This run uses the ASAP7 PDK with modified .lib files. The gates' delay, capacitance and power values were changed, so the results differ from those of the original ASAP7. The other PDK files (.lef, .gds, wire RC) are unchanged.

===== config.mk =====
export PLATFORM = asap7
export DESIGN_NAME = imem_loader
export DESIGN_NICKNAME = d
export VERILOG_FILES = /design/src/rtl/imem_loader_pkg.sv /design/src/rtl/imem_loader.sv
export SDC_FILE = /design/constraint.sdc
export NUM_CORES = 1
export LEC_CHECK = 0
export ABC_AREA = 1
export BC_NLDM_LIB_FILES = /design/modified/asap7sc7p5t_AO_RVT_FF_nldm_211120.lib /design/modified/asap7sc7p5t_INVBUF_RVT_FF_nldm_220122.lib /design/modified/asap7sc7p5t_OA_RVT_FF_nldm_211120.lib /design/modified/asap7sc7p5t_SIMPLE_RVT_FF_nldm_211120.lib /design/modified/asap7sc7p5t_SEQ_RVT_FF_nldm_220123.lib
export BUFFER_PORTS_ARGS = -buffer_cell BUFx2_ASAP7_75t_R
export CAP_MARGIN = 25
export CORE_MARGIN = 1
export CORE_UTILIZATION = 55
export CORNER = BC
export DETAILED_ROUTE_END_ITERATION = 8
export GPL_TIMING_DRIVEN = 0
export PLACE_DENSITY = 0.9
export SKIP_CTS_REPAIR_TIMING = 1
export SYNTH_ARGS = -nofsm -noshare
export SYNTH_HDL_FRONTEND = slang
export SYNTH_SLANG_ARGS = --single-unit

===== constraint.sdc =====
# times in ps, capacitances in fF
create_clock -name Clk -period 669 [get_ports Clk]
set_input_delay 66.9 -clock Clk [delete_from_list [all_inputs] [get_ports Clk]]
set_output_delay 66.9 -clock Clk [all_outputs]
set_load 5 [all_outputs]

===== src/rtl/imem_loader_pkg.sv =====
// Shared types and constants for the instruction-memory loader.
// Holds the FSM state encoding, the default address width and the checksum helper.
package imem_loader_pkg;

    localparam int ADDR_W_DEFAULT = 10;

    typedef enum logic [2:0] {
        ST_IDLE = 3'd0,
        ST_LOAD = 3'd1,
        ST_LAST = 3'd2,
        ST_DONE = 3'd3,
        ST_ERR  = 3'd4
    } state_t;

    // Running program checksum: XOR of every word written.
    function automatic logic [31:0] fold_checksum(input logic [31:0] acc, input logic [31:0] word);
        return acc ^ word;
    endfunction

endpackage


===== src/rtl/imem_loader.sv =====
// Streams a program from a valid/ready source into instruction memory while holding the CPU.
// Releases the CPU once every requested word has been written; flags illegal load sizes.
module imem_loader
    import imem_loader_pkg::*;
#(
    parameter int ADDR_W = ADDR_W_DEFAULT
) (
    input  logic              Clk,
    input  logic              Reset,
    input  logic              start,
    input  logic [ADDR_W:0]   word_count,
    input  logic              s_valid,
    input  logic [31:0]       s_data,
    output logic              s_ready,
    output logic              im_we,
    output logic [ADDR_W-1:0] im_addr,
    output logic [31:0]       im_wdata,
    output logic              cpu_hold,
    output logic              busy,
    output logic              done,
    output logic              err,
    output logic [31:0]       checksum
);

    localparam logic [ADDR_W:0] WC_MAX = {1'b1, {ADDR_W{1'b0}}};

    state_t            state_r;
    logic [ADDR_W-1:0] index_r;
    logic [ADDR_W-1:0] last_idx_r;
    logic              wc_legal_s;
    logic [ADDR_W-1:0] last_idx_s;
    logic              xfer_s;

    // A load must cover at least one word and no more than the whole memory.
    always_comb begin
        wc_legal_s = 1'b0;
        if ((word_count != {(ADDR_W+1){1'b0}}) && (word_count <= WC_MAX)) begin
            wc_legal_s = 1'b1;
        end else begin
            wc_legal_s = 1'b0;
        end
    end

    // Modular subtraction: a full-depth count (low bits zero) maps to the top address.
    assign last_idx_s = word_count[ADDR_W-1:0] - {{(ADDR_W-1){1'b0}}, 1'b1};
    assign xfer_s     = s_valid && s_ready;

    // Loader FSM with index counter, memory write register and checksum.
    always_ff @(posedge Clk or negedge Reset) begin
        if (!Reset) begin
            state_r    <= ST_IDLE;
            index_r    <= {ADDR_W{1'b0}};
            last_idx_r <= {ADDR_W{1'b0}};
            checksum   <= 32'h0000_0000;
            im_we      <= 1'b0;
            im_addr    <= {ADDR_W{1'b0}};
            im_wdata   <= 32'h0000_0000;
            s_ready    <= 1'b0;
            busy       <= 1'b0;
            done       <= 1'b0;
            err        <= 1'b0;
            cpu_hold   <= 1'b1;
        end else begin
            im_we <= 1'b0;
            case (state_r)
                ST_IDLE, ST_DONE, ST_ERR: begin
                    if (start) begin
                        cpu_hold <= 1'b1;
                        done     <= 1'b0;
                        if (wc_legal_s) begin
                            state_r    <= ST_LOAD;
                            index_r    <= {ADDR_W{1'b0}};
                            last_idx_r <= last_idx_s;
                            checksum   <= 32'h0000_0000;
                            err        <= 1'b0;
                            busy       <= 1'b1;
                            s_ready    <= 1'b1;
                        end else begin
                            state_r <= ST_ERR;
                            err     <= 1'b1;
                            busy    <= 1'b0;
                            s_ready <= 1'b0;
                        end
                    end
                end
                ST_LOAD: begin
                    if (xfer_s) begin
                        im_we    <= 1'b1;
                        im_addr  <= index_r;
                        im_wdata <= s_data;
                        checksum <= fold_checksum(checksum, s_data);
                        index_r  <= index_r + {{(ADDR_W-1){1'b0}}, 1'b1};
                        if (index_r == last_idx_r) begin
                            state_r <= ST_LAST;
                            s_ready <= 1'b0;
                        end
                    end
                end
                ST_LAST: begin
                    state_r  <= ST_DONE;
                    busy     <= 1'b0;
                    done     <= 1'b1;
                    cpu_hold <= 1'b0;
                end
                default: begin
                    state_r  <= ST_IDLE;
                    s_ready  <= 1'b0;
                    busy     <= 1'b0;
                    done     <= 1'b0;
                    err      <= 1'b0;
                    cpu_hold <= 1'b1;
                end
            endcase
        end
    end

endmodule


===== asap7_excerpts/config.mk =====
# From asap7/config.mk (excerpt)
# The design's config.mk overrides what is set with ?=.
export DONT_USE_CELLS          = *x1p*_ASAP7* *xp*_ASAP7*
export DONT_USE_CELLS          += SDF* ICG*
export PLACE_DENSITY ?= 0.60
export MIN_ROUTING_LAYER       ?= M2
export MIN_CLK_ROUTING_LAYER   ?= M4
export MAX_ROUTING_LAYER       ?= M7

===== asap7_excerpts/tech.lef =====
# From asap7/lef/asap7_tech_1x_201209.lef (excerpt)
LAYER M1
  TYPE ROUTING ;
  DIRECTION VERTICAL ;
  PITCH 0.036 ;
  WIDTH 0.018 ;
END M1
LAYER M2
  TYPE ROUTING ;
  DIRECTION HORIZONTAL ;
  WIDTH 0.018 ;
  PITCH 0.045 0.036 ;
END M2
LAYER M3
  TYPE ROUTING ;
  DIRECTION VERTICAL ;
  PITCH 0.036 ;
  WIDTH 0.018 ;
END M3
LAYER M4
  TYPE ROUTING ;
  DIRECTION HORIZONTAL ;
  PITCH 0.048 ;
  WIDTH 0.024 ;
END M4
LAYER M5
  TYPE ROUTING ;
  DIRECTION VERTICAL ;
  PITCH 0.048 ;
  WIDTH 0.024 ;
END M5
LAYER M6
  TYPE ROUTING ;
  DIRECTION HORIZONTAL ;
  PITCH 0.064 ;
  WIDTH 0.032 ;
END M6
LAYER M7
  TYPE ROUTING ;
  DIRECTION VERTICAL ;
  PITCH 0.064 ;
  WIDTH 0.032 ;
  TYPE ROUTING ;
  DIRECTION VERTICAL ;
END M7
# From asap7/lef/asap7sc7p5t_28_R_1x_220121a.lef (excerpt)
SITE asap7sc7p5t
  CLASS CORE ;
  SIZE 0.054 BY 0.270 ;
END asap7sc7p5t

===== asap7_excerpts/setRC.tcl =====
# From asap7/setRC.tcl (excerpt)
# kohm/um and fF/um, for estimates until the routed wires are extracted.
set_layer_rc -layer M2 -resistance 4.62311E-02 -capacitance 1.84542E-01
set_layer_rc -layer M3 -resistance 3.63251E-02 -capacitance 1.53955E-01
set_layer_rc -layer M4 -resistance 2.03083E-02 -capacitance 1.89434E-01
set_layer_rc -layer M5 -resistance 1.93005E-02 -capacitance 1.71593E-01
set_layer_rc -layer M6 -resistance 1.18619E-02 -capacitance 1.76146E-01
set_layer_rc -layer M7 -resistance 1.25311E-02 -capacitance 1.47030E-01
set_wire_rc -signal -resistance 3.23151E-02 -capacitance 1.73323E-01
set_wire_rc -clock -resistance 5.13971E-02 -capacitance 1.44549E-01

===== asap7_excerpts/modified/cells.lib =====
/* modified .lib: these are not the original PDK's values */
/* Excerpt of the modified library that the flow read. Cells: for some kinds of gate, the type with
   the most total area after synthesis of run 1. Some cells of the worst setup path after layout of
   run 1 are included. Delay tables are given for some arcs of that path, cut to the rows and
   columns near its slews and loads. Of an arc's conditions, only those that set its delay on the
   path are kept. Further tables are examples, with their first few index points only. Units and
   nominal conditions, the same in each file, are given once. Everything else is left out. */
/* /design/modified/asap7sc7p5t_AO_RVT_FF_nldm_211120.lib (modified) */
library (asap7sc7p5t_AO_RVT_FF_nldm_211120) {
  delay_model : table_lookup;
  capacitive_load_unit (1,ff);
  leakage_power_unit : "1pW";
  time_unit : "1ps";
  voltage_unit : "1V";
  nom_voltage : 0.77;
  lu_table_template (delay_template_7x7_x1) {
    variable_1 : input_net_transition;
    variable_2 : total_output_net_capacitance;
  }
  power_lut_template (power_template_7x7_x1) {
    variable_1 : input_transition_time;
    variable_2 : total_output_net_capacitance;
  }
  cell (AO21x1_ASAP7_75t_R) {
    area : 0.08748;
    pin (Y) {
      direction : output;
      function : "(A1 * A2) + (B)";
      max_capacitance : 46.08;
      timing () {
        related_pin : "A1";
        timing_sense : positive_unate;
        timing_type : combinational;
        cell_fall (delay_template_7x7_x1) {
          index_1 ("10, 20, 40");
          index_2 ("0.72, 1.44, 2.88");
          values ( \
            "11.8122, 13.4492, 16.2901", \
            "13.9694, 15.6199, 18.4661", \
            "17.1257, 18.8133, 21.7412" \
          );
        }
      }
      timing () {
        related_pin : "B";
        timing_sense : positive_unate;
        timing_type : combinational;
        when : "(!A1 * A2)";
        cell_fall (delay_template_7x7_x1) {
          index_1 ("5, 10, 20");
          index_2 ("0.72, 1.44, 2.88");
          values ( \
            "11.2394, 12.8767, 15.721", \
            "12.0755, 13.7141, 16.55", \
            "13.642, 15.2968, 18.1498" \
          );
        }
      }
    }
    pin (A1) {
      direction : input;
      capacitance : 0.638608;
      rise_capacitance : 0.638608;
      fall_capacitance : 0.629945;
    }
    pin (A2) {
      direction : input;
      capacitance : 0.653198;
      rise_capacitance : 0.653198;
      fall_capacitance : 0.653021;
    }
    pin (B) {
      direction : input;
      capacitance : 0.653497;
      rise_capacitance : 0.645623;
      fall_capacitance : 0.653497;
    }
  }
  cell (AOI21x1_ASAP7_75t_R) {
    area : 0.11664;
    leakage_power () {
      value : 45.2439;
    }
    pin (Y) {
      direction : output;
      function : "(!A1 * !B) + (!A2 * !B)";
      max_capacitance : 23.04;
      internal_power () {
        related_pin : "B";
        when : "(!A1 * !A2)";
        rise_power (power_template_7x7_x1) {
          index_1 ("5, 10");
          index_2 ("0.36, 0.72, 1.44");
          values ( \
            "0.2436, 0.247186, 0.250914", \
            "0.239501, 0.24149, 0.245" \
          );
        }
      }
    }
    pin (A1) {
      direction : input;
      capacitance : 1.27698;
      rise_capacitance : 1.25998;
      fall_capacitance : 1.27698;
    }
    pin (A2) {
      direction : input;
      capacitance : 1.12246;
      rise_capacitance : 1.12151;
      fall_capacitance : 1.12246;
    }
    pin (B) {
      direction : input;
      capacitance : 1.27887;
      rise_capacitance : 1.27887;
      fall_capacitance : 1.2763;
    }
  }
}
/* /design/modified/asap7sc7p5t_INVBUF_RVT_FF_nldm_220122.lib (modified) */
library (asap7sc7p5t_INVBUF_RVT_FF_nldm_211120) {
  lu_table_template (delay_template_7x7_x1) {
    variable_1 : input_net_transition;
    variable_2 : total_output_net_capacitance;
  }
  cell (BUFx2_ASAP7_75t_R) {
    area : 0.0729;
    leakage_power () {
      value : 81.7599;
    }
    pin (Y) {
      direction : output;
      function : "A";
      max_capacitance : 92.16;
      timing () {
        related_pin : "A";
        timing_sense : positive_unate;
        timing_type : combinational;
        cell_rise (delay_template_7x7_x1) {
          index_1 ("5, 10");
          index_2 ("1.44, 2.88, 5.76");
          values ( \
            "12.063, 14.2371, 18.0921", \
            "13.5125, 15.681, 19.5384" \
          );
        }
      }
    }
    pin (A) {
      direction : input;
      capacitance : 0.727073;
      rise_capacitance : 0.727073;
      fall_capacitance : 0.72665;
    }
  }
  cell (INVx1_ASAP7_75t_R) {
    area : 0.04374;
    leakage_power () {
      value : 23.8098;
    }
    pin (Y) {
      direction : output;
      function : "!A";
      max_capacitance : 46.08;
      timing () {
        related_pin : "A";
        timing_sense : negative_unate;
        timing_type : combinational;
        cell_rise (delay_template_7x7_x1) {
          index_1 ("5, 10, 20");
          index_2 ("0.72, 1.44");
          values ( \
            "5.86879, 8.10032", \
            "7.5389, 10.0005", \
            "9.90243, 13.1722" \
          );
        }
      }
    }
    pin (A) {
      direction : input;
      capacitance : 0.799948;
      rise_capacitance : 0.799903;
      fall_capacitance : 0.799948;
    }
  }
}
/* /design/modified/asap7sc7p5t_OA_RVT_FF_nldm_211120.lib (modified) */
library (asap7sc7p5t_OA_RVT_FF_nldm_211120) {
  lu_table_template (delay_template_7x7_x1) {
    variable_1 : input_net_transition;
    variable_2 : total_output_net_capacitance;
  }
  cell (OAI21x1_ASAP7_75t_R) {
    area : 0.11664;
    leakage_power () {
      value : 67.7652;
    }
    pin (Y) {
      direction : output;
      function : "(!A1 * !A2) + (!B)";
      max_capacitance : 46.08;
      timing () {
        related_pin : "A1";
        timing_sense : negative_unate;
        timing_type : combinational;
        cell_rise (delay_template_7x7_x1) {
          index_1 ("5, 10, 20");
          index_2 ("0.72, 1.44");
          values ( \
            "6.25176, 7.82283", \
            "7.48621, 9.03263", \
            "9.54636, 11.4591" \
          );
        }
      }
    }
    pin (A1) {
      direction : input;
      capacitance : 1.35074;
      rise_capacitance : 1.35074;
      fall_capacitance : 1.33516;
    }
    pin (A2) {
      direction : input;
      capacitance : 1.17602;
      rise_capacitance : 1.17459;
      fall_capacitance : 1.17602;
    }
    pin (B) {
      direction : input;
      capacitance : 1.50299;
      rise_capacitance : 1.50231;
      fall_capacitance : 1.50299;
    }
  }
}
/* /design/modified/asap7sc7p5t_SIMPLE_RVT_FF_nldm_211120.lib (modified) */
library (asap7sc7p5t_SIMPLE_RVT_FF_nldm_250407) {
  lu_table_template (delay_template_7x7) {
    variable_1 : input_net_transition;
    variable_2 : total_output_net_capacitance;
  }
  power_lut_template (power_template_7x7) {
    variable_1 : input_transition_time;
    variable_2 : total_output_net_capacitance;
  }
  cell (AND2x2_ASAP7_75t_R) {
    area : 0.08748;
    cell_leakage_power : 53.0059;
    leakage_power () {
      value : 53.0059;
    }
    pin (Y) {
      direction : output;
      function : "(A * B)";
      max_capacitance : 92.16;
      timing () {
        related_pin : "A";
        timing_sense : positive_unate;
        timing_type : combinational;
        cell_rise (delay_template_7x7) {
          index_1 ("5, 10, 20");
          index_2 ("1.44, 2.88");
          values ( \
            "17.152, 20.0889", \
            "18.2968, 21.2309", \
            "20.34, 23.2897" \
          );
        }
      }
    }
    pin (A) {
      direction : input;
      capacitance : 0.650356;
      rise_capacitance : 0.650356;
      fall_capacitance : 0.637371;
    }
    pin (B) {
      direction : input;
      capacitance : 0.663563;
      rise_capacitance : 0.66256;
      fall_capacitance : 0.663563;
    }
  }
  cell (NAND2x1_ASAP7_75t_R) {
    area : 0.08748;
    cell_leakage_power : 61.3392;
    leakage_power () {
      value : 61.3392;
    }
    pin (Y) {
      direction : output;
      function : "(!A) + (!B)";
      max_capacitance : 46.08;
      timing () {
        related_pin : "B";
        timing_sense : negative_unate;
        timing_type : combinational;
        cell_rise (delay_template_7x7) {
          index_1 ("20, 40, 80");
          index_2 ("2.88, 5.76, 11.52");
          values ( \
            "19.3366, 28.0206, 45.1354", \
            "25.5348, 35.7129, 52.9232", \
            "34.3663, 47.8392, 68.3971" \
          );
        }
      }
    }
    pin (A) {
      direction : input;
      capacitance : 1.40267;
      rise_capacitance : 1.40267;
      fall_capacitance : 1.3589;
    }
    pin (B) {
      direction : input;
      capacitance : 1.40471;
      rise_capacitance : 1.40262;
      fall_capacitance : 1.40471;
    }
  }
  cell (NAND2x2_ASAP7_75t_R) {
    area : 0.1458;
    pin (Y) {
      direction : output;
      function : "(!A) + (!B)";
      max_capacitance : 92.16;
      timing () {
        related_pin : "A";
        timing_sense : negative_unate;
        timing_type : combinational;
        cell_rise (delay_template_7x7) {
          index_1 ("20, 40");
          index_2 ("1.44, 2.88, 5.76");
          values ( \
            "13.6922, 16.4135, 21.0189", \
            "18.3427, 21.8425, 27.848" \
          );
        }
      }
    }
    pin (A) {
      direction : input;
      capacitance : 2.72882;
      rise_capacitance : 2.72882;
      fall_capacitance : 2.64705;
    }
    pin (B) {
      direction : input;
      capacitance : 2.88829;
      rise_capacitance : 2.88334;
      fall_capacitance : 2.88829;
    }
  }
  cell (NOR2x1_ASAP7_75t_R) {
    area : 0.08748;
    cell_leakage_power : 38.5332;
    leakage_power () {
      value : 38.5332;
    }
    pin (Y) {
      direction : output;
      function : "(!A * !B)";
      max_capacitance : 46.08;
      timing () {
        related_pin : "B";
        timing_sense : negative_unate;
        timing_type : combinational;
        cell_fall (delay_template_7x7) {
          index_1 ("20, 40");
          index_2 ("2.88, 5.76, 11.52");
          values ( \
            "16.3908, 23.6369, 37.7598", \
            "21.0078, 29.9818, 44.4993" \
          );
        }
      }
      internal_power () {
        related_pin : "B";
        rise_power (power_template_7x7) {
          index_1 ("5, 10");
          index_2 ("0.72, 1.44");
          values ( \
            "0.431255, 0.441221", \
            "0.420174, 0.428439" \
          );
        }
      }
    }
    pin (A) {
      direction : input;
      capacitance : 1.11123;
      rise_capacitance : 1.07381;
      fall_capacitance : 1.11123;
    }
    pin (B) {
      direction : input;
      capacitance : 1.12627;
      rise_capacitance : 1.12627;
      fall_capacitance : 1.12427;
    }
  }
  cell (NOR2x2_ASAP7_75t_R) {
    area : 0.1458;
    pin (Y) {
      direction : output;
      function : "(!A * !B)";
      max_capacitance : 92.16;
      timing () {
        related_pin : "B";
        timing_sense : negative_unate;
        timing_type : combinational;
        cell_fall (delay_template_7x7) {
          index_1 ("20, 40, 80");
          index_2 ("1.44, 2.88, 5.76, 11.52, 23.04");
          values ( \
            "9.38174, 12.1307, 16.5341, 23.813, 38.0125", \
            "11.8092, 15.3826, 21.1395, 30.1598, 44.7469", \
            "15.0385, 19.7326, 27.3241, 39.2259, 57.4096" \
          );
        }
      }
    }
    pin (A) {
      direction : input;
      capacitance : 2.15048;
      rise_capacitance : 2.07956;
      fall_capacitance : 2.15048;
    }
    pin (B) {
      direction : input;
      capacitance : 2.27111;
      rise_capacitance : 2.27111;
      fall_capacitance : 2.26681;
    }
  }
  cell (OR4x1_ASAP7_75t_R) {
    area : 0.10206;
    cell_leakage_power : 36.1938;
    leakage_power () {
      value : 36.1938;
    }
    pin (Y) {
      direction : output;
      function : "(A) + (B) + (C) + (D)";
      max_capacitance : 46.08;
      timing () {
        related_pin : "A";
        timing_sense : positive_unate;
        timing_type : combinational;
        cell_rise (delay_template_7x7) {
          index_1 ("5, 10");
          index_2 ("0.72, 1.44, 2.88");
          values ( \
            "9.66634, 11.6622, 15.4052", \
            "11.0475, 13.0457, 16.7997" \
          );
        }
      }
    }
    pin (A) {
      direction : input;
      capacitance : 0.886856;
      rise_capacitance : 0.886856;
      fall_capacitance : 0.884763;
    }
    pin (B) {
      direction : input;
      capacitance : 0.828421;
      rise_capacitance : 0.812894;
      fall_capacitance : 0.828421;
    }
    pin (C) {
      direction : input;
      capacitance : 0.826651;
      rise_capacitance : 0.809549;
      fall_capacitance : 0.826651;
    }
    pin (D) {
      direction : input;
      capacitance : 0.851098;
      rise_capacitance : 0.832505;
      fall_capacitance : 0.851098;
    }
  }
  cell (TIEHIx1_ASAP7_75t_R) {
    area : 0.04374;
    cell_leakage_power : 0.544853;
    leakage_power () {
      value : 0.544853;
    }
    pin (H) {
      direction : output;
      function : "1";
    }
  }
  cell (XOR2x2_ASAP7_75t_R) {
    area : 0.16038;
    cell_leakage_power : 97.7864;
    leakage_power () {
      value : 97.7864;
    }
    pin (Y) {
      direction : output;
      function : "(A * !B) + (!A * B)";
      max_capacitance : 92.16;
      timing () {
        related_pin : "A";
        timing_sense : non_unate;
        timing_type : combinational;
        cell_rise (delay_template_7x7) {
          index_1 ("5, 10");
          index_2 ("1.44, 2.88");
          values ( \
            "16.4296, 18.2684", \
            "17.4733, 19.315" \
          );
        }
      }
    }
    pin (A) {
      direction : input;
      capacitance : 1.06553;
      rise_capacitance : 0.983029;
      fall_capacitance : 1.06553;
    }
    pin (B) {
      direction : input;
      capacitance : 1.15746;
      rise_capacitance : 1.15746;
      fall_capacitance : 1.15046;
    }
  }
}
/* /design/modified/asap7sc7p5t_SEQ_RVT_FF_nldm_220123.lib (modified) */
library (asap7sc7p5t_SEQ_RVT_FF_nldm_220123) {
  lu_table_template (delay_template_7x7) {
    variable_1 : input_net_transition;
    variable_2 : total_output_net_capacitance;
  }
  power_lut_template (passive_power_template_7x1) {
    variable_1 : input_transition_time;
  }
  cell (DFFASRHQNx1_ASAP7_75t_R) {
    area : 0.37908;
    leakage_power () {
      value : 114.403;
    }
    pin (QN) {
      direction : output;
      function : "IQN";
      max_capacitance : 46.08;
      timing () {
        related_pin : "CLK";
        timing_sense : non_unate;
        timing_type : rising_edge;
        cell_rise (delay_template_7x7) {
          index_1 ("20, 40");
          index_2 ("5.76, 11.52");
          values ( \
            "68.0487, 86.6867", \
            "72.4869, 91.1173" \
          );
        }
      }
    }
    pin (CLK) {
      direction : input;
      capacitance : 0.598751;
      rise_capacitance : 0.598751;
      fall_capacitance : 0.59852;
      internal_power () {
        when : "(!D * !RESETN * !SETN * !QN)";
        rise_power (passive_power_template_7x1) {
          index_1 ("5, 10");
          values ( \
            "0.22746, 0.224169" \
          );
        }
      }
    }
    pin (D) {
      direction : input;
      capacitance : 0.741881;
      rise_capacitance : 0.741881;
      fall_capacitance : 0.738408;
    }
    pin (RESETN) {
      direction : input;
      capacitance : 0.955462;
      rise_capacitance : 0.955462;
      fall_capacitance : 0.952361;
    }
    pin (SETN) {
      direction : input;
      capacitance : 1.38571;
      rise_capacitance : 1.38291;
      fall_capacitance : 1.38571;
    }
    ff (IQN,IQNN) {
      clear : "!SETN";
      clocked_on : "CLK";
      next_state : "!D";
      preset : "!RESETN";
    }
  }
}

(results with the modified .lib)
The excerpt's cells in the synthesized netlist of run 1
instances and area
  library cell                   count  area of all instances (µm²)
  DFFASRHQNx1                    103    39.045
  AOI21x1                        95     11.081
  NOR2x1                         62     5.424
  AO21x1                         56     4.899
  INVx1                          105    4.593
  OAI21x1                        32     3.732
  XOR2x2                         15     2.406
  BUFx2                          15     1.094
  NAND2x1                        12     1.050
  NOR2x2                         5      0.729
  AND2x2                         5      0.437
  NAND2x2                        2      0.292
  OR4x1                          2      0.204
  TIEHIx1                        1      0.044
  types not in the excerpt (19)  99     13.443
  all cells                      609    88.471

Slew, load and delay along the final worst setup path of run 1
Extracted parasitics: loads include the wires, and delays are computed at the effective capacitance, not at the whole load.

launch
  path kind = register to register
  clock arrival at the launching flip-flop = 48.8 ps

arcs
  library cell  timing arc  edges         wire delay to the input (ps)  input transition (ps)  load (fF)  cell delay (ps)
  DFFASRHQNx1   CLK to QN   rise to rise  0.0                           22.3                   8.06       75.5
  NOR2x2        B to Y      rise to fall  1.0                           66.7                   5.86       25.3
  NAND2x2       A to Y      fall to rise  0.4                           31.2                   5.56       24.3
  NOR2x2        B to Y      rise to fall  0.4                           29.5                   2.61       13.0
  NAND2x1       B to Y      fall to rise  0.1                           22.4                   3.33       21.3
  NOR2x1        B to Y      rise to fall  0.3                           35.7                   4.81       25.6
  AO21x1        A1 to Y     fall to fall  0.4                           39.9                   0.84       17.4
  AO21x1        B to Y      fall to fall  0.1                           6.4                    1.45       13.1
  AOI21x1       A2 to Y     fall to rise  0.2                           8.6                    0.93       6.7

at the end point
  arrival = 274.0 ps
  data required time = 704.1 ps
  path slack = 430.1 ps

(results with the modified .lib)
==> impl_metrics.yaml, run 1 <==
status:
  status: "completed"
hold_path:
  holdCritStartpoint: "word_count[0]"
  min_to: "last_idx_r[0]"
  holdCritPathClass: "in2reg"
  hold_depth: 2
floorplan:
  chipHeight_um: 14.7
  die_w_um: 14.7
  dieArea_um2: 216
  initial_utilization_pct: 56.4
  ioPinCount: 127
  placementRows: 46
  coreArea_um2: 157
final_layout:
  fin_util_pct: 68.0
  fin_nets: 896
  diodes: 0
  area_growth_pct: 20.7
  drive_gt1_share_pct: 27.0
place:
  dp_slack_ps: 425
  gp_congestion: 0.587
  hpwl_um: 1360
  port_buffers: 126
routing:
  vias: 6156
  dr_wl_m3_um: 879
  drtPass1Iterations: 3
  vias_per_cell: 6.52
  wl_m2_um: 586
  drc: 0
  wl_um: 1730
  drt_iter0_drc: 96
  wl_m4_um: 205
  postRouteAntennaNets: 0
  wire_per_inst_um: 1.84
timing:
  max_freq_mhz: 4190
  layout_setup_ws_ps: 430
  max_slew_margin_pct: 54.4
  drv_slew: 0
  period_needed_ps: 239
  hold_violations: 0
  worst_pin_slew_ps: 146
  setup_violations: 0
  setup-tns-final_ps: 0
  period_share_pct: 35.7
  fin_skew_ps: 3.88
  rsz0062_at_grt: "no"
clock_tree:
  cts_tree: "done"
  cts_max_path_buffers: 2
  cts_buffers: 9
  worstSkewPairLatency_ps: 49
  cts_root_buf: "BUFx4"
  cts.clk_slew.worst_paths_ps: 22
  cts_max_level: 3
  cts_sinks: 103
synthesis:
  async_reset_ff_share_pct: 100
  synth.most_common_cell: "INVx1"
  synth_top_area_cell: "DFFASRHQNx1"
  synth_commonest_cells: "INVx1 (105), DFFASRHQNx1 (103), AOI21x1 (95)"
  synth_area_per_cell_um2: 0.145
  syn_area_um2: 88.5
  yosysSeqAreaShare_pct: 44.1
  syn-instance-count: 609
  synth_cell_types: 33
  synth_ff_type: "DFFASRHQNx1"
  synth_top_area_share_pct: 44.1
  synthTopCellsByArea: "DFFASRHQNx1 (44%), AOI21x1 (13%), AOI211x1 (7.7%)"
  synth_seq_cells: 103
  yosysWarnings: 1
global_route:
  grt_max_degree: 56
  grt_util_all_layers_pct: 10.2
  grt_pass1_wl_um: 2830
  grt_overflow_total: 0
  grt_pass1_vias: 5943
worst_setup_path:
  crit_path_start_kind: "register"
  critPathMaxStageDelay_ps: 76
  rr_endpoint: "index_r[8]"
  arrival_ps: 274
  rr_worst_depth: 8
  critPathKind: "reg2reg"
  slowest_stage: "DFFASRHQNx1"
  path_delay_family: "simple AND/OR/NAND/NOR gates"
  worstPathCellList: "NOR2x2 -> NAND2x2 -> NOR2x2 -> NAND2x1 -> NOR2x1 -> AO21x1 -> AO21x1 -> AOI21x1"
  crit_buf_inv: 0
  crit_path_max_fanout: 5
  critPathCaptureType: "register"
  r2r_setup_slack_ps: 430
  r2r_start: "index_r[1]"
  worstPathRequired_ps: 704
job:
  cap_viol_max_count: 0
pwr:
  irDropWorstVdd_v: 0.00363
  finalPower_w: 0.00152
  leakagePower_nw: 31.7
  powerDensity_nw_per_um2: 14200
## layout by cell type (no fill, tap or decap), types with 15 or more instances in the layout
cell type	count
AO21x1	56
AOI211x1	39
DFFASRHQNx1	103
OAI21x1	32
BUFx2	140
TIEHIx1	103
XOR2x2	15
AOI21x1	95
NOR2x1	62
INVx1	105
## metal layers
| metal | track usage [%] | up-vias | share of wire, % |
|---|---|---|---|
| M3 | 20.9 | 382 | 51 |
| M1 | - | 2362 | - |
| M2 | 23.3 | 3344 | 34 |
| M5 | 3.14 | 0 | 3.5 |
| M7 | 0 | - | 0 |
| M6 | 0 | 0 | 0 |
| M4 | 2.29 | 68 | 12 |
## sequential cells by signal, summed over array words and instances, names as in the netlist, 3 cells and up
signal and cells:
im_wdata 32, index_r 10, last_idx_r 10, checksum 32, state_r 3, im_addr 10
## where the power goes
part / total [W] / switching (W) / internal (W)
clock network: 0.000141 / 0.0000865 / 0.0000542
registers: 0.000396 / 0.000116 / 0.000280
logic: 0.000979 / 0.000644 / 0.000336
## cell type report
cell class | count | area (um^2)
Tap cell | 92 | 2.68
Timing Repair Buffer | 127 | 9.64
Clock inverter | 3 | 0.233
Tie cell | 103 | 4.51
Sequential cell | 103 | 39.0
Buffer | 33 | 2.96
Multi-Input combinational cell | 361 | 41.5
Clock buffer | 11 | 1.27
Fill cell | 802 | 50.2
Inverter | 111 | 4.96
## worst max-delay path by stage
stage	start	end	cells past startpoint
after floorplan	index_r[1]	index_r[7]	8
after global placement	Reset	cpu_hold	1
after detailed placement	word_count[0]	checksum[29]	9
after CTS	index_r[1]	index_r[7]	8
after global routing	index_r[1]	index_r[8]	8
final	index_r[1]	index_r[8]	8
## worst reg2reg max path, delay by kind of cell (launching register included)
| family | cells | stage delay (ps) |
|---|---|---|
| AND/OR/NAND/NOR | 5 | 112 |
| AO/OA/AOI/OAI | 3 | 38 |
| flip-flops | 1 | 76 |
## logic make-up (layout without fill, tap and decap cells)
kind of cell / count (synthesis) / count (layout) / synth area share, %
other cells: 1 / 103 / 0.0494
xor+xnor: 19 / 19 / 3.44
buf+inv: 144 / 285 / 8.95
compound gates: 241 / 241 / 32.5
simple gates: 101 / 101 / 10.9
flops: 103 / 103 / 44.1
## through the flow
stage                     cells  instance area, um^2  hold WS, ps
after floorplan             711                 92.9         37.8
after global placement      929                  105         41.6
after detailed placement    930                  105         41.8
after CTS                   944                  107         20.8
after global routing        944                  107         20.0
final                       944                  107         21.8
No activity file was read; power rests on OpenSTA's default activity.
==> inputs of run 2 (changes only) <==
--- a/config.mk
+++ b/config.mk
@@ -5,7 +5,7 @@
 export SDC_FILE = /design/constraint.sdc
 export NUM_CORES = 1
 export LEC_CHECK = 0
-export ABC_AREA = 1
+export ABC_AREA = 0
 export BC_NLDM_LIB_FILES = /design/modified/asap7sc7p5t_AO_RVT_FF_nldm_211120.lib /design/modified/asap7sc7p5t_INVBUF_RVT_FF_nldm_220122.lib /design/modified/asap7sc7p5t_OA_RVT_FF_nldm_211120.lib /design/modified/asap7sc7p5t_SIMPLE_RVT_FF_nldm_211120.lib /design/modified/asap7sc7p5t_SEQ_RVT_FF_nldm_220123.lib
 export BUFFER_PORTS_ARGS = -buffer_cell BUFx2_ASAP7_75t_R
 export CAP_MARGIN = 25
@@ -14,7 +14,7 @@
 export CORNER = BC
 export DETAILED_ROUTE_END_ITERATION = 8
 export GPL_TIMING_DRIVEN = 0
-export PLACE_DENSITY = 0.9
+export PLACE_DENSITY = 0.91
 export SKIP_CTS_REPAIR_TIMING = 1
 export SYNTH_ARGS = -nofsm -noshare
 export SYNTH_HDL_FRONTEND = slang
==> constraint.sdc (replaced) <==
# times in ps, capacitances in fF
create_clock -name Clk -period 230 [get_ports Clk]
set_input_delay 23 -clock Clk [delete_from_list [all_inputs] [get_ports Clk]]
set_output_delay 23 -clock Clk [all_outputs]
set_load 5 [all_outputs]
(results with the modified .lib)
==> run 2 against run 1 <==
Hold slack got worse by 20 ps. Area after synthesis decreased by 9.2%. Setup slack got worse by 430 ps. Fmax increased by 5.3%. Global-route usage increased by 0.12 points.
==> impl_metrics.yaml, run 2 <==
status:
  status: "completed"
timing:
  period_share_pct: 98.6
  worst_pin_slew_ps: 149
  period_needed_ps: 227
  setup_violations: 0
  fin_skew_ps: 4.65
  max_slew_margin_pct: 53.6
  holdWs_ps: 1.67
  max_freq_mhz: 4410
  hold_violations: 0
  drv_slew: 0
routing:
  drt_iter0_drc: 201
  vias_per_cell: 6.80
  drc: 0
  wire_per_inst_um: 1.86
  wl_um: 1800
  drtPass1Iterations: 4
  wl_m2_um: 594
  dr_wl_m3_um: 899
  wl_m4_um: 236
  postRouteAntennaNets: 0
  vias: 6587
place:
  gp_congestion: 0.573
  hpwl_um: 1280
  numPlacedInstances: 893
  port_buffers: 126
pwr:
  finalPower_w: 0.00340
  powerDensity_nw_per_um2: 32900
  leakagePower_nw: 35.1
  irDropWorstVdd_v: 0.00732
hold_path:
  holdCritPathClass: "in2async"
clock_tree:
  cts_buffers: 9
  cts_sinks: 103
  worstSkewPairLatency_ps: 50
  cts_root_buf: "BUFx4"
  cts_tree: "done"
  cts_max_level: 3
  cts.clk_slew.worst_paths_ps: 22
  cts_max_path_buffers: 2
synthesis:
  synth_ff_type: "DFFASRHQNx1"
  syn_area_um2: 80.4
  yosysSeqAreaShare_pct: 48.6
  synth.most_common_cell: "INVx1"
  syn-instance-count: 576
  synth_top_area_cell: "DFFASRHQNx1"
  async_reset_ff_share_pct: 100
  synthTopCellsByArea: "DFFASRHQNx1 (49%), AO21x1 (8.3%), AO222x2 (8.1%)"
  synth_commonest_cells: "INVx1 (130), DFFASRHQNx1 (103), AO21x1 (76)"
  synth_top_area_share_pct: 48.6
  synth_cell_types: 31
  synth_area_per_cell_um2: 0.139
  synth_seq_cells: 103
  yosysWarnings: 1
final_layout:
  final_common_cell: "BUFx2"
  nFillCells: 682
  layout_common_cells: "BUFx2 (209), INVx1 (130), DFFASRHQNx1 (103), TIEHIx1 (103), AO21x1 (76)"
  final_cells: 968
  fin_util_pct: 72.2
  drive_gt1_share_pct: 41.4
  area_growth_pct: 28.6
  fin_nets: 923
  diodes: 0
  top_regs: "checksum x32, im_wdata x32"
floorplan:
  dieArea_um2: 198
  ioPinCount: 127
  coreArea_um2: 143
  chipHeight_um: 14.1
  placementRows: 44
  die_w_um: 14.1
  initial_utilization_pct: 56.2
job:
  cap_viol_max_count: 0
worst_setup_path:
  worstPathRequired_ps: 265
  critPathKind: "reg2reg"
  crit_path_max_fanout: 10
  critPathCaptureType: "register"
  arrival_ps: 262
  crit_path_start_kind: "register"
global_route:
  grt_pass1_wl_um: 2640
  grt_util_all_layers_pct: 10.3
  grt_max_degree: 53
  grt_pass1_vias: 5634
  grt_overflow_total: 0
## run 2: power by group
group | leakage, nW | internal (W) | total [W] | switching, W
clock network | 1.21 | 0.000184 | 0.000436 | 0.000251
registers | 6.77 | 0.000714 | 0.000886 | 0.000172
logic | 27.1 | 0.000809 | 0.00208 | 0.00127
total | 35.1 | 0.00171 | 0.00340 | 0.00170
## run 2: worst paths after layout
| kind | slack (ps) | end | depth (start not counted) | start |
|---|---|---|---|---|
| worst max register to register | 3 | index_r[8] | 9 | state_r[1] |
| worst min register to register | 42 | cpu_hold | 1 | cpu_hold |
| worst min-delay path | 2 | im_wdata[23] | 3 | Reset |
| min in group Clk | 2 | last_idx_r[1] | 4 | word_count[1] |
| max in group asynchronous | 121 | cpu_hold | 4 | Reset |
| worst max-delay path | 3 | index_r[8] | 9 | state_r[1] |
## run 2: cell type report
cell class | count | area (um^2) | area share (%)
Sequential cell | 103 | 39.0 | 37.8
Multi-Input combinational cell | 302 | 32.3 | 31.3
Timing Repair Buffer | 187 | 14.1 | 13.6
Inverter | 131 | 5.74 | 5.56
Tie cell | 103 | 4.51 | 4.36
Buffer | 39 | 3.38 | 3.27
Tap cell | 88 | 2.57 | 2.48
Clock buffer | 13 | 1.52 | 1.47
Clock inverter | 2 | 0.175 | 0.169
## run 2: logic make-up after synthesis
logic type | count (synthesis) | synth area share, %
buf+inv | 170 | 11.1
compound gates | 163 | 23.4
simple gates | 124 | 13.8
flops | 103 | 48.6
xor+xnor | 15 | 2.99
other cells | 1 | 0.0544
## run 2: per-stage QoR
stage | TNS [ps] | setup slack [ps] | area, um^2
4_1_cts | -621 | -19.3 | 98.7
3_3_place_gp | -434 | -15.5 | 96.6
3_5_place_dp | -477 | -16.3 | 97.0
5_1_grt | -3.15 | -1.15 | 103
2_1_floorplan | 0 | 4.06 | 84.8
6_report | 0 | 3.16 | 103
## run 2: per-layer routing
metal	global-route usage [%]	up-vias	share of wire (%)
M3	20.6	596	50
M4	2.87	99	13
M6	0	2	0
M7	0	-	0.056
M2	23.9	3451	33
M5	3.15	2	3.8
M1	-	2437	-
## run 2: critical path, stage by stage, from the launching register on
cell and delay (ps):
DFFASRHQNx1 49, BUFx3 18, INVx1 13, OR3x1 26, OR2x2 22, INVx2 13
BUFx6f 18, BUFx4f 18, AND3x1 23, AO21x1 10
